### config.mk
export PLATFORM = asap7
export DESIGN_NAME = decode_issue
export DESIGN_NICKNAME = d
export VERILOG_FILES = /design/src/rtl/decode_issue.sv
export SDC_FILE = /design/constraint.sdc
export NUM_CORES = 1
export LEC_CHECK = 0
export BUFFER_PORTS_ARGS = -buffer_cell BUFx4_ASAP7_75t_R
export CAP_MARGIN = 20
export CORE_MARGIN = 1.5
export CORE_UTILIZATION = 41
export CORNER = TC
export CTS_CLUSTER_DIAMETER = 5
export DETAILED_ROUTE_END_ITERATION = 12
export HOLD_SLACK_MARGIN = 6.0
export PLACE_DENSITY_LB_ADDON = 0.12
export RECOVER_POWER = 100
export REMOVE_ABC_BUFFERS = 1
export SETUP_SLACK_MARGIN = 10.0
export SLEW_MARGIN = 15
export SYNTH_ARGS = -nofsm -noshare
export SYNTH_HDL_FRONTEND = slang
export SYNTH_SLANG_ARGS = --single-unit
### constraint.sdc
# times in ps, capacitances in fF
create_clock -name clk -period 335 [get_ports clk]
set_input_delay 67 -clock clk [delete_from_list [all_inputs] [get_ports clk]]
set_output_delay 67 -clock clk [all_outputs]
set_load 1 [all_outputs]
### src/rtl/decode_issue.sv
// decode_issue -- decode-to-execute issue stage (ID/EX pipeline register).
//
// Selects the A/B operands. The zero register wins over forwarding, and
// forwarding wins over the register file. Detects load-use hazards against
// the instruction in execute and updates the ID/EX register with priority
// reset > flush > hold > bubble > load.
//
// Ports
//   clk, rst                   clock; synchronous active-low reset
//   instr_valid_d, pc_d, imm_d decode instruction presence, PC, immediate
//   rs_d, rt_d, rd_d           decode register specifiers
//   use_rs_d, use_rt_d         instruction really reads rs / rt
//   ctrl_d[15:0]               bit0 reg_write, bit1 mem_to_reg, rest passed through
//   rf_rd1, rf_rd2             register-file read data
//   forward_src_{a,b}[_enabled] forwarding-unit data / select
//   write_reg_e                destination register of the execute instruction
//   branch_taken_e             squash the decode instruction
//   ex_ready                   execute accepts a new instruction
//   stall_d                    hold fetch/decode this cycle
//   valid_e .. ctrl_e          ID/EX register contents
//   stall_cnt                  load-use bubble count
//
// Build option: define DECODE_ISSUE_STATS_EN to enable the stall_cnt
// counter. When it is not defined, stall_cnt is tied to 0.
module decode_issue (
  input  logic        clk,
  input  logic        rst,
  input  logic        instr_valid_d,
  input  logic [31:0] pc_d,
  input  logic [31:0] imm_d,
  input  logic [4:0]  rs_d,
  input  logic [4:0]  rt_d,
  input  logic [4:0]  rd_d,
  input  logic        use_rs_d,
  input  logic        use_rt_d,
  input  logic [15:0] ctrl_d,
  input  logic [31:0] rf_rd1,
  input  logic [31:0] rf_rd2,
  input  logic        forward_src_a_enabled,
  input  logic        forward_src_b_enabled,
  input  logic [31:0] forward_src_a,
  input  logic [31:0] forward_src_b,
  input  logic [4:0]  write_reg_e,
  input  logic        branch_taken_e,
  input  logic        ex_ready,
  output logic        stall_d,
  output logic        valid_e,
  output logic [31:0] pc_e,
  output logic [31:0] src_a_e,
  output logic [31:0] src_b_e,
  output logic [31:0] imm_e,
  output logic [4:0]  rs_e,
  output logic [4:0]  rt_e,
  output logic [4:0]  rd_e,
  output logic [15:0] ctrl_e,
  output logic [31:0] stall_cnt
);

  typedef struct packed {
    logic        valid;
    logic [31:0] pc;
    logic [31:0] src_a;
    logic [31:0] src_b;
    logic [31:0] imm;
    logic [4:0]  rs;
    logic [4:0]  rt;
    logic [4:0]  rd;
    logic [15:0] ctrl;
  } idex_t;

  idex_t       idex_q, idex_d;
  logic [31:0] opa, opb;
  logic        lu, hold, bubble;

  // r0 reads as zero even when a forwarding path claims it.
  always_comb begin
    opa = rf_rd1;
    if (rs_d == 5'd0)               opa = '0;
    else if (forward_src_a_enabled) opa = forward_src_a;
    opb = rf_rd2;
    if (rt_d == 5'd0)               opb = '0;
    else if (forward_src_b_enabled) opb = forward_src_b;
  end

  // Load in execute (mem_to_reg) whose destination this instruction reads.
  assign lu = instr_valid_d & idex_q.valid & idex_q.ctrl[1] &
              (write_reg_e != 5'd0) &
              ((use_rs_d & (rs_d == write_reg_e)) |
               (use_rt_d & (rt_d == write_reg_e)));

  assign hold    = idex_q.valid & ~ex_ready;
  // A bubble is only inserted when neither a flush nor a hold is active.
  // The stats counter counts exactly these edges.
  assign bubble  = lu & ~branch_taken_e & ~hold;
  assign stall_d = ~branch_taken_e & (lu | hold);

  always_comb begin
    idex_d = idex_q;
    if (branch_taken_e) begin
      idex_d = '0;
    end else if (hold) begin
      idex_d = idex_q;
    end else if (lu) begin
      idex_d = '0;
    end else begin
      idex_d.valid = instr_valid_d;
      idex_d.pc    = pc_d;
      idex_d.src_a = opa;
      idex_d.src_b = opb;
      idex_d.imm   = imm_d;
      idex_d.rs    = rs_d;
      idex_d.rt    = rt_d;
      idex_d.rd    = rd_d;
      idex_d.ctrl  = ctrl_d;
    end
  end

  always_ff @(posedge clk) begin
    if (!rst) idex_q <= '0;
    else      idex_q <= idex_d;
  end

`ifdef DECODE_ISSUE_STATS_EN
  logic [31:0] stall_cnt_q, stall_cnt_d;

  // Wraps from all-ones to zero naturally.
  assign stall_cnt_d = bubble ? stall_cnt_q + 32'd1 : stall_cnt_q;

  always_ff @(posedge clk) begin
    if (!rst) stall_cnt_q <= '0;
    else      stall_cnt_q <= stall_cnt_d;
  end

  assign stall_cnt = stall_cnt_q;
`else
  assign stall_cnt = '0;
`endif

  assign valid_e = idex_q.valid;
  assign pc_e    = idex_q.pc;
  assign src_a_e = idex_q.src_a;
  assign src_b_e = idex_q.src_b;
  assign imm_e   = idex_q.imm;
  assign rs_e    = idex_q.rs;
  assign rt_e    = idex_q.rt;
  assign rd_e    = idex_q.rd;
  assign ctrl_e  = idex_q.ctrl;

endmodule

==> results.tsv, run 1 <==
stage	metric	value	unit
placed_design	hpwl dp	3050	um
outcome	outcome	finished, final reports clean	
routing	drt drc	0	
cts	clk slew on worst S/H paths	20	ps
routing	Vias/cell	7.67	
hold_path	Worst Hold Class	in -> reg	
synth	Cell variety after synth	23	
sta	fmax	3.18	GHz
hold_path	hold path startpoint	rd_d[3]	
routing	remaining antenna violation count after routing	0	
sta	RSZ-0062 raised after global routing	true	
synth	register area share after synthesis	34.0	%
cells_and_area	Area growth, synth to finish	33.4	%
critical_path	crit-path max cell delay	60	ps
sta	worst setup margin	20.6	ps
cts	Clock Tree Root	BUFx4	
synth	asr flop ratio synth	0	%
flow_run	Max Cap Viol	0	
synth	Area contributors post-synth	DFFHQNx1, AND2x2, AO21x1	
sta	# setup viols final	0	
sta	Final Hold Viols	0	
sta	setup TNS	0	ps
floorplan	Ports	430	
cts	CTS tree	built	
floorplan	Initial Util	41.5	%
pwr	static leakage	180	nW
floorplan	die area	453	um^2
cells_and_area	layout cell share with drive strength beyond 1	47.2	%
routing	DR pass1 iterations	4	
synth	top_reg_cell synth	DFFHQNx1	
floorplan	width of the die	21.3	um
synth	Ys Warns	1	
cells_and_area	Antenna diodes	0	
grt	vias in the first global route	11300	
sta	Tightest Pin Transition	223	ps
sta	clock skew	5.08	ps
critical_path	type of origin of the critical path	flop	
synth	Compound-Gate Fraction of Synth Area	31.0	%
critical_path	delay-heaviest family, CP	simple AND/OR/NAND/NOR gates	
placed_design	port bufs	397	
critical_path	Worst EP arrival	247	ps
cts	CTS H-tree lvls	4	
synth	Simple-Gate Fraction of Synth Area	20.2	%
critical_path	cell chain of the critical path	NOR2x1, NAND3x2, OR2x2, OAI22x1, BUFx4f	
hold_path	hold depth	3	
synth	xor/xnor share of the synthesized area	1.17	%
synth	netlist area before placement	137	um^2
critical_path	Reg2Reg Setup Slack	25	ps
routing	DR vias	12700	
cts	later-pin clock latency in the skew report	86	ps
synth	most frequent cell after synthesis	INVx1	
grt	GRT Residual Overflow	0	
sta	Tcrit/Tclk final	93.9	%
routing	Initial DRC Count	430	
placed_design	pre-CTS setup slack	16.6	ps
synth	Synth area leader	DFFHQNx1	
critical_path	critical path type	reg -> out	
grt	first-pass GRT wire length	6250	um
pwr	worst vdd ir	0.00399	V
critical_path	FF-to-FF End	ctrl_e[13]	
critical_path	worst-path fanout max	3	
floorplan	DIE HEIGHT	21.3	um
cells_and_area	fillcell total	1866	
routing	WL final	4280	um
critical_path	Worst Setup End Kind	output port	
synth	Synth Register Bits	160	
synth	Syn Area/Cell	0.117	um^2
synth	top cell type's share of synthesized area	34.0	%
synth	adder-cell area share of the yosys netlist	0	%
floorplan	Rows	67	
pwr	Power Density	9010	nW/um^2
hold_path	Hold Path Sink	rd_e[3]	
critical_path	critical path's slowest cell	DFFHQNx1	
critical_path	Req. time, crit path	268	ps
placed_design	GPL Wtd Cong	0.561	
cells_and_area	Layout Nets	1745	
routing	routed len/inst	2.58	um
cells_and_area	final core occ	55.4	%
sta	min Tclk post-route	314	ps
synth	Synth top cells by count	INVx1, AND2x2, DFFHQNx1	
cts	# clock sinks	160	
synth	largest family of logic cells by synthesized area	compound AO/OA/AOI/OAI gates	
grt	Global Route Usage Sum	10.8	%
critical_path	R2R depth	6	
floorplan	core region area	330	um^2
cts	Num CTS Buffers	17	
critical_path	buffers plus inverters on the worst setup path	1	
sta	max-slew violation count	0	
sta	Rel. slew slack	30.4	%
critical_path	startpoint of the worst register-to-register path	valid_e	
synth	Post-Syn Instances	1173	
cts	deepest clock path buffer count	2	
grt	largest net degree at the start of global routing	96	
## repair_timing
item | CTS | global route
endpoints found under the setup margin | 1 | 1
gates resized for setup | 5 | 0
hold buffers | 0 | 0
pin swaps | 4 | 3
setup buffers | 3 | 1
cloned | 1 | 1
## cells by family (layout without fill, tap and decap cells)
logic type	Yosys count	count (layout)
AOI/OAI and AO/OA	386	386
xor gates and xnor gates	10	10
buffers and inverters	314	631
DFF	160	160
other	1	32
and+or+nand+nor	302	302
## worst register-to-register path: stages (launching register included)
cell,delay (ps)
DFFHQNx1,60
BUFx2,29
NOR2x1,14
AND3x1,25
BUFx4,71
AO32x1,81
AO21x1,18
## state kept, by name, indices dropped and copies added (netlist names)
name	cells
src_a_e	32
ctrl_e	16
rs_e	5
pc_e	32
rd_e	5
valid_e	1
rt_e	5
imm_e	32
src_b_e	32
## layout by cell type, fill, tap and decap left out, types with 19 or more instances in the layout
cell type    n
AND2x2     161
AND3x1      66
AND4x1      66
AO21x1     150
AO221x1     64
AO32x1      95
BUFx10      19
BUFx4      398
DFFHQNx1   160
INVx1      163
OA211x2     65
TIELOx1     32
## stage by stage
step	instances	hold slack [ps]	total power, mW	area (um^2)
after global routing	1655	18.4	1.69	183
after floorplan	1053	82.7	0.867	127
after detailed placement	1617	80.4	1.07	176
after global placement	1617	79.8	1.06	176
final	1655	24.3	1.65	183
after CTS	1653	20.4	1.65	183
## worst max path at each step
stage	startpoint	to	slack, ps	depth (start not counted)
final	valid_e	stall_d	21	5
after detailed placement	write_reg_e[2]	stall_d	17	6
after CTS	valid_e	stall_d	13	4
after global routing	valid_e	stall_d	4	5
after global placement	write_reg_e[2]	stall_d	17	6
after floorplan	branch_taken_e	ctrl_e[15]	-400	4
## metal layers
metal	global-route usage (%)	up-vias	wire length (um)
M2	21.9	6589	1480
M1	-	4831	-
M5	5.46	4	340
M3	19.3	984	1820
M4	7.26	282	633
M7	0	-	0
M6	0	0	2
## report_power, final
group          total, mW  internal [mW]  switching (mW)
clock network      0.600          0.350           0.250
registers          0.635          0.623          0.0127
logic              0.411          0.252           0.160
total               1.65           1.22           0.422
## area by class of cell
type	instances	area [um^2]	share of cell area (%)
multi-input combinational	698	71.7	39.2
sequential	160	46.7	25.5
timing repair buffer	436	45.7	25.0
inverter	163	7.13	3.90
clock buffer	22	5.23	2.86
tap	134	3.91	2.14
tie	32	1.40	0.766
clock inverter	10	0.991	0.542
No activity file was read; power rests on OpenSTA's default activity.
==> run 2: changes to the inputs <==
--- a/config.mk
+++ b/config.mk
@@ -8,7 +8,7 @@
 export BUFFER_PORTS_ARGS = -buffer_cell BUFx4_ASAP7_75t_R
 export CAP_MARGIN = 20
 export CORE_MARGIN = 1.5
-export CORE_UTILIZATION = 41
+export CORE_UTILIZATION = 40
 export CORNER = TC
 export CTS_CLUSTER_DIAMETER = 5
 export DETAILED_ROUTE_END_ITERATION = 12
==> run 2 against run 1 <==
  * Worst setup slack got worse by 10 ps
  * Sequential cell count unchanged
  * Maximum frequency fell by 3.2%
  * Sequential share of layout area about the same
  * Clock power increased by 9.8%
  * Sequential power about the same
  * Non-clock buffer count decreased by 3
  * Combinational power barely moved
  * First-iteration DRC count rose by 3.0%
  * Final area about the same
  * Cell count hardly changed
==> results.tsv, run 2 (synthesized netlist as in run 1, its figures left out) <==
stage	metric	value	unit	change
floorplan	core region area	339	um^2	was 330 um^2
cts	deepest clock path buffer count	2		unchanged
cells_and_area	Area growth, synth to finish	33.4	%	about the same
sta	Final Hold Viols	0		unchanged
critical_path	CP Launch Point	valid_e		unchanged
pwr	Net Sw Power	407	uW	was 422 uW
routing	DR pass1 iterations	5		was 4
grt	largest net degree at the start of global routing	99		was 96
cells_and_area	post-route insts no fill	1654		was 1655
routing	remaining antenna violation count after routing	0		unchanged
cts	Hold-fix buffers, CTS	0		unchanged
routing	DR vias	12600		was 12700
sta	worst setup margin	10.2	ps	was 20.6 ps
cells_and_area	final core occ	53.9	%	was 55.4%
floorplan	Rows	68		was 67
floorplan	width of the die	21.5	um	was 21.3 um
critical_path	Worst EP arrival	404	ps	was 247 ps
critical_path	type of origin of the critical path	flop		unchanged
hold_path	Worst Hold Class	in -> reg		unchanged
routing	M2 wire length	1460	um	was 1480 um
sta	Tcrit/Tclk final	97.0	%	was 93.9%
floorplan	Ports	430		unchanged
floorplan	die area	463	um^2	was 453 um^2
pwr	Sw Share	23.9	%	was 25.6%
floorplan	DIE HEIGHT	21.5	um	was 21.3 um
cts	Num CTS Buffers	17		unchanged
routing	drt drc	0		unchanged
critical_path	critical path type	reg -> reg		was reg -> out
cells_and_area	most common cell after layout, fill and taps aside	BUFx4		unchanged
pwr	worst vdd ir	0.00437	V	was 0.00399 V
grt	first-pass GRT wire length	6260	um	was 6250 um
grt	GRT Residual Overflow	0		unchanged
cells_and_area	Antenna diodes	0		unchanged
cts	later-pin clock latency in the skew report	85	ps	was 86 ps
grt	vias in the first global route	11400		was 11300
cells_and_area	most frequent cells in the layout	BUFx4, INVx1, AND2x2, DFFHQNx1, AO21x1		unchanged
flow_run	Max Cap Viol	0		unchanged
cts	# clock sinks	160		unchanged
cells_and_area	layout cell share with drive strength beyond 1	47.1	%	was 47.2%
sta	RSZ-0062 raised after global routing	true		unchanged
placed_design	port bufs	397		unchanged
pwr	combinational share of power	24.0	%	was 25.0%
placed_design	Placed Instances	1615		was 1617
cts	CTS tree	built		unchanged
cts	clk slew on worst S/H paths	18	ps	was 20 ps
routing	WL final	4270	um	was 4280 um
routing	Initial DRC Count	443		was 430
critical_path	startpoint of the worst register-to-register path	valid_e		unchanged
pwr	power share of the clock group	38.7	%	was 36.4%
critical_path	Req. time, crit path	414	ps	was 268 ps
routing	Vias/cell	7.64		was 7.67
placed_design	pre-CTS setup slack	19.5	ps	was 16.6 ps
cts	Clock Tree Root	BUFx4		unchanged
sta	# setup viols final	0		unchanged
placed_design	hpwl dp	3080	um	was 3050 um
cts	CTS H-tree lvls	4		unchanged
outcome	outcome	finished, final reports clean		unchanged
critical_path	Worst Setup End Kind	flop		was output port
sta	fmax	3.08	GHz	was 3.18 GHz
routing	routed len/inst	2.58	um	about the same
critical_path	worst-path fanout max	98		was 3
placed_design	GPL Wtd Cong	0.568		was 0.561
pwr	Power Density	9320	nW/um^2	was 9010 nW/um^2
routing	M4 WL	648	um	was 633 um
sta	Tightest Pin Transition	161	ps	was 223 ps
routing	M3 Wirelength	1820	um	about the same
critical_path	crit-path max cell delay	61	ps	was 60 ps
hold_path	hold path startpoint	pc_d[29]		was rd_d[3]
pwr	Seq pwr share	37.3	%	was 38.6%
sta	min Tclk post-route	325	ps	was 314 ps
sta	clock skew	4.70	ps	was 5.08 ps
critical_path	Top cell by count, worst path	BUFx2		
cells_and_area	Layout Nets	1742		was 1745
grt	Global Route Usage Sum	10.7	%	was 10.8%
pwr	static leakage	180	nW	about the same
pwr	Pint	1.30	mW	was 1.22 mW
sta	Rel. slew slack	49.7	%	was 30.4%
floorplan	Initial Util	40.4	%	was 41.5%
sta	max-slew violation count	0		unchanged
critical_path	cell chain of the critical path	OR2x2, BUFx2, BUFx2, AND3x1, BUFx24, AO32x1, AO21x1		was NOR2x1, NAND3x2, OR2x2, OAI22x1, BUFx4f
sta	setup TNS	0	ps	unchanged
critical_path	critical path's slowest cell	DFFHQNx1		unchanged
## run 2: cell types whose count changed in the layout (fill, tap and decap cells not counted), moves of 2 or more
cell / delta
BUFx2: +3
BUFx10: +4
INVx6: -3
BUFx8: -2
INVx3: -2
BUFx6f: -4
## run 2: cell type report
cell class / count / area, um^2
clock buffer: 28 / 6.60
clock inverter: 4 / 0.394
fill: 1865 / 156
inverter: 163 / 7.13
multi-input combinational: 698 / 71.7
sequential: 160 / 46.7
tap: 136 / 3.97
tie: 32 / 1.40
timing repair buffer: 433 / 45.0
## run 2: per-layer routing
layer | GRT usage (%) | vias to the layer above | share of wire (%)
M3 | 19.2 | 990 | 43
M6 | 0 | 0 | 0
M1 | - | 4825 | -
M5 | 5.27 | 2 | 8.0
M4 | 6.53 | 271 | 15
M2 | 22.3 | 6542 | 34
M7 | 0 | - | 0
## run 2: repair_timing
| action | in CTS | in global routing |
|---|---|---|
| pin swaps | 4 | 0 |
| endpoints found under the setup margin | 1 | 13 |
| cloned | 1 | 0 |
| gates resized for setup | 3 | 0 |
| setup buffers | 5 | 1 |
## run 2: power groups by stage
stage / Sequential [mW] / Clock (mW) / Combinational, mW
after floorplan: 0.653 / 0 / 0.214
after global placement: 0.654 / 0 / 0.406
after detailed placement: 0.655 / 0 / 0.408
after CTS: 0.637 / 0.666 / 0.411
after global routing: 0.637 / 0.682 / 0.429
final: 0.636 / 0.659 / 0.409
## run 2: path summary, 6_finish.rpt
path              cells after the start  slack [ps]          to
setup / recovery                      7          10  ctrl_e[10]
hold / removal                        3          26    pc_e[29]
setup reg to reg                      7          10  ctrl_e[10]
hold reg to reg                       3          80   imm_e[26]
## run 2: through the flow
stage / hold WS (ps) / instance area [um^2] / power, mW
2_1_floorplan: 82.7 / 127 / 0.867
3_3_place_gp: 79.8 / 175 / 1.06
5_1_grt: 19.3 / 183 / 1.75
4_1_cts: 21.2 / 183 / 1.71
3_5_place_dp: 80.3 / 175 / 1.06
6_report: 25.7 / 183 / 1.70
## run 2: critical path, delay by kind of cell, from the launching register on
kind | cells | cell delay [ps]
AO/OA/AOI/OAI | 2 | 75
flip-flops | 1 | 61
AND/OR/NAND/NOR | 2 | 64
buffers and inverters | 3 | 81
==> run 3: changes to the inputs <==
--- a/config.mk
+++ b/config.mk
@@ -13,11 +13,11 @@
 export CTS_CLUSTER_DIAMETER = 5
 export DETAILED_ROUTE_END_ITERATION = 12
 export HOLD_SLACK_MARGIN = 6.0
-export PLACE_DENSITY_LB_ADDON = 0.12
+export PLACE_DENSITY = 0.76
 export RECOVER_POWER = 100
 export REMOVE_ABC_BUFFERS = 1
 export SETUP_SLACK_MARGIN = 10.0
-export SLEW_MARGIN = 15
+export SLEW_MARGIN = 20
 export SYNTH_ARGS = -nofsm -noshare
 export SYNTH_HDL_FRONTEND = slang
 export SYNTH_SLANG_ARGS = --single-unit
==> run 3 against run 2 <==
  * Sequential power barely moved
  * Critical endpoint is now pc_e[16]
  * Sequential share of layout area rose by 0.059 points
  * Clock skew fell by 0.059 ps
==> results.tsv, run 3 (synthesized netlist as in run 1, its figures left out) <==
stage	metric	value	unit	change
critical_path	critical path's slowest cell	BUFx3		was DFFHQNx1
pwr	combinational share of power	25.2	%	was 24.0%
floorplan	Ports	430		unchanged
cts	later-pin clock latency in the skew report	85	ps	about the same
sta	Tightest Pin Transition	247	ps	was 161 ps
cts	Clock Tree Root	BUFx4		unchanged
pwr	Sw Share	25.9	%	was 23.9%
outcome	outcome	finished, final reports clean		unchanged
hold_path	hold depth	3		unchanged
pwr	Total Power	1.62	mW	was 1.70 mW
routing	DR vias	12600		about the same
sta	Tcrit/Tclk final	94.8	%	was 97.0%
cells_and_area	Area growth, synth to finish	33.1	%	was 33.4%
routing	drt drc	0		unchanged
cells_and_area	layout cell share with drive strength beyond 1	47.0	%	was 47.1%
sta	RSZ-0062 raised after global routing	true		unchanged
critical_path	CP Launch Point	valid_e		unchanged
sta	clock skew	4.64	ps	was 4.70 ps
critical_path	startpoint of the worst register-to-register path	valid_e		unchanged
cells_and_area	fillcell total	1792		was 1865
critical_path	type of origin of the critical path	flop		unchanged
cts	# clock sinks	160		unchanged
sta	Final Hold Viols	0		unchanged
critical_path	Worst Setup EP	pc_e[16]		was ctrl_e[10]
grt	GRT Residual Overflow	0		unchanged
critical_path	R2R depth	6		was 7
cts	deepest clock path buffer count	2		unchanged
grt	Global Route Usage Sum	10.3	%	was 10.7%
cells_and_area	final core occ	53.8	%	was 53.9%
critical_path	Worst EP arrival	389	ps	was 404 ps
sta	Hold Slack	25.2	ps	was 25.7 ps
floorplan	Rows	68		unchanged
critical_path	buffers plus inverters on the worst setup path	2		was 3
sta	Rel. slew slack	22.9	%	was 49.7%
critical_path	worst-path fanout max	53		was 98
critical_path	instance count on the critical path	6		was 7
routing	Vias/cell	7.62		was 7.64
critical_path	crit-path max cell delay	64	ps	was 61 ps
floorplan	Initial Util	40.4	%	unchanged
sta	worst setup margin	17.5	ps	was 10.2 ps
pwr	Net Sw Power	418	uW	was 407 uW
critical_path	cell chain of the critical path	OR2x2, BUFx2, AND3x1, BUFx3, AND2x2, AO21x1		was OR2x2, BUFx2, BUFx2, AND3x1, BUFx24, AO32x1, AO21x1
floorplan	core region area	339	um^2	unchanged
cts	CTS H-tree lvls	4		unchanged
critical_path	Reg2Reg Setup Slack	17	ps	was 10 ps
routing	remaining antenna violation count after routing	0		unchanged
routing	routed len/inst	2.47	um	was 2.58 um
pwr	power share of the clock group	35.5	%	was 38.7%
cells_and_area	most frequent cells in the layout	BUFx4, INVx1, AND2x2, DFFHQNx1, AO21x1		unchanged
cts	clk slew on worst S/H paths	19	ps	was 18 ps
grt	first-pass GRT wire length	6100	um	was 6260 um
cells_and_area	multi-input logic area	71.7	um^2	unchanged
placed_design	GPL Wtd Cong	0.569		was 0.568
flow_run	Max Cap Viol	0		unchanged
cells_and_area	Reg area	46.7	um^2	unchanged
hold_path	Worst Hold Class	in -> reg		unchanged
pwr	Pint	1.20	mW	was 1.30 mW
critical_path	FF-to-FF End	pc_e[16]		was ctrl_e[10]
grt	largest net degree at the start of global routing	91		was 99
pwr	static leakage	178	nW	was 180 nW
sta	max-slew violation count	0		unchanged
sta	setup TNS	0	ps	unchanged
floorplan	DIE HEIGHT	21.5	um	unchanged
sta	min Tclk post-route	318	ps	was 325 ps
floorplan	die area	463	um^2	unchanged
sta	# setup viols final	0		unchanged
pwr	worst vdd ir	0.00379	V	was 0.00437 V
routing	WL final	4080	um	was 4270 um
critical_path	Req. time, crit path	407	ps	was 414 ps
floorplan	width of the die	21.5	um	unchanged
sta	fmax	3.15	GHz	was 3.08 GHz
routing	Initial DRC Count	489		was 443
placed_design	hpwl dp	3010	um	was 3080 um
cells_and_area	Layout Nets	1740		was 1742
placed_design	port bufs	397		unchanged
pwr	Seq pwr share	39.3	%	was 37.3%
cts	Num CTS Buffers	17		unchanged
routing	DR pass1 iterations	5		unchanged
placed_design	pre-CTS setup slack	7.68	ps	was 19.5 ps
critical_path	Worst Setup End Kind	flop		unchanged
critical_path	delay-heaviest family, CP	simple AND/OR/NAND/NOR gates		was buffers and inverters
cells_and_area	most common cell after layout, fill and taps aside	BUFx4		unchanged
cells_and_area	Antenna diodes	0		unchanged
cts	CTS tree	built		unchanged
critical_path	critical path type	reg -> reg		unchanged
pwr	Power Density	8860	nW/um^2	was 9320 nW/um^2
grt	vias in the first global route	11300		was 11400
-- run 3: cell type report --
| type | instances | area share, % |
|---|---|---|
| well taps | 136 | 2.17 |
| flip-flops and latches | 160 | 25.6 |
| tie cells | 32 | 0.767 |
| clock inverters | 9 | 0.879 |
| repair buffers | 431 | 24.7 |
| clock buffers | 23 | 2.70 |
| inverters | 163 | 3.91 |
| multi-input cells | 698 | 39.3 |
-- run 3: power groups by stage --
stage	logic (mW)	registers, mW	clock network, mW
after detailed placement	0.407	0.655	0
after CTS	0.410	0.636	0.578
after global placement	0.404	0.654	0
after global routing	0.426	0.637	0.595
after floorplan	0.214	0.653	0
final	0.406	0.635	0.573
-- run 3: through the flow --
step	area (um^2)	instances
final	182	1652
after global routing	182	1652
after CTS	183	1652
after detailed placement	176	1616
after global placement	176	1616
after floorplan	127	1053
-- run 3: worst min-delay path: cells and delay by family --
| kind | cells | cell delay (ps) |
|---|---|---|
| compound gates | 1 | 19 |
| buf+inv | 1 | 22 |
| simple gates | 1 | 19 |
-- run 3: how the worst min path moves through the flow --
stage | start | slack (ps) | to
after floorplan | ctrl_e[0] | 83 | ctrl_e[0]
after global placement | imm_e[9] | 80 | imm_e[9]
after detailed placement | imm_e[14] | 80 | imm_e[14]
after CTS | imm_d[20] | 22 | imm_e[20]
after global routing | pc_d[13] | 19 | pc_e[13]
final | ctrl_d[9] | 25 | ctrl_e[9]
-- run 3: repair_timing --
action	CTS	global route
gates resized for setup	5	0
hold endpoints to repair	0	0
endpoints found under the setup margin	1	1
pin swaps	3	0
setup buffers	3	0
cloned	1	0
hold buffers	0	0
-- run 3: metal layers --
layer	up-vias	routed length [um]	global-route usage [%]
M1	4821	-	-
M2	6386	1270	20.6
M3	1057	1860	19.3
M4	329	574	5.30
M5	0	372	5.51
M6	0	0	0
M7	-	0	0
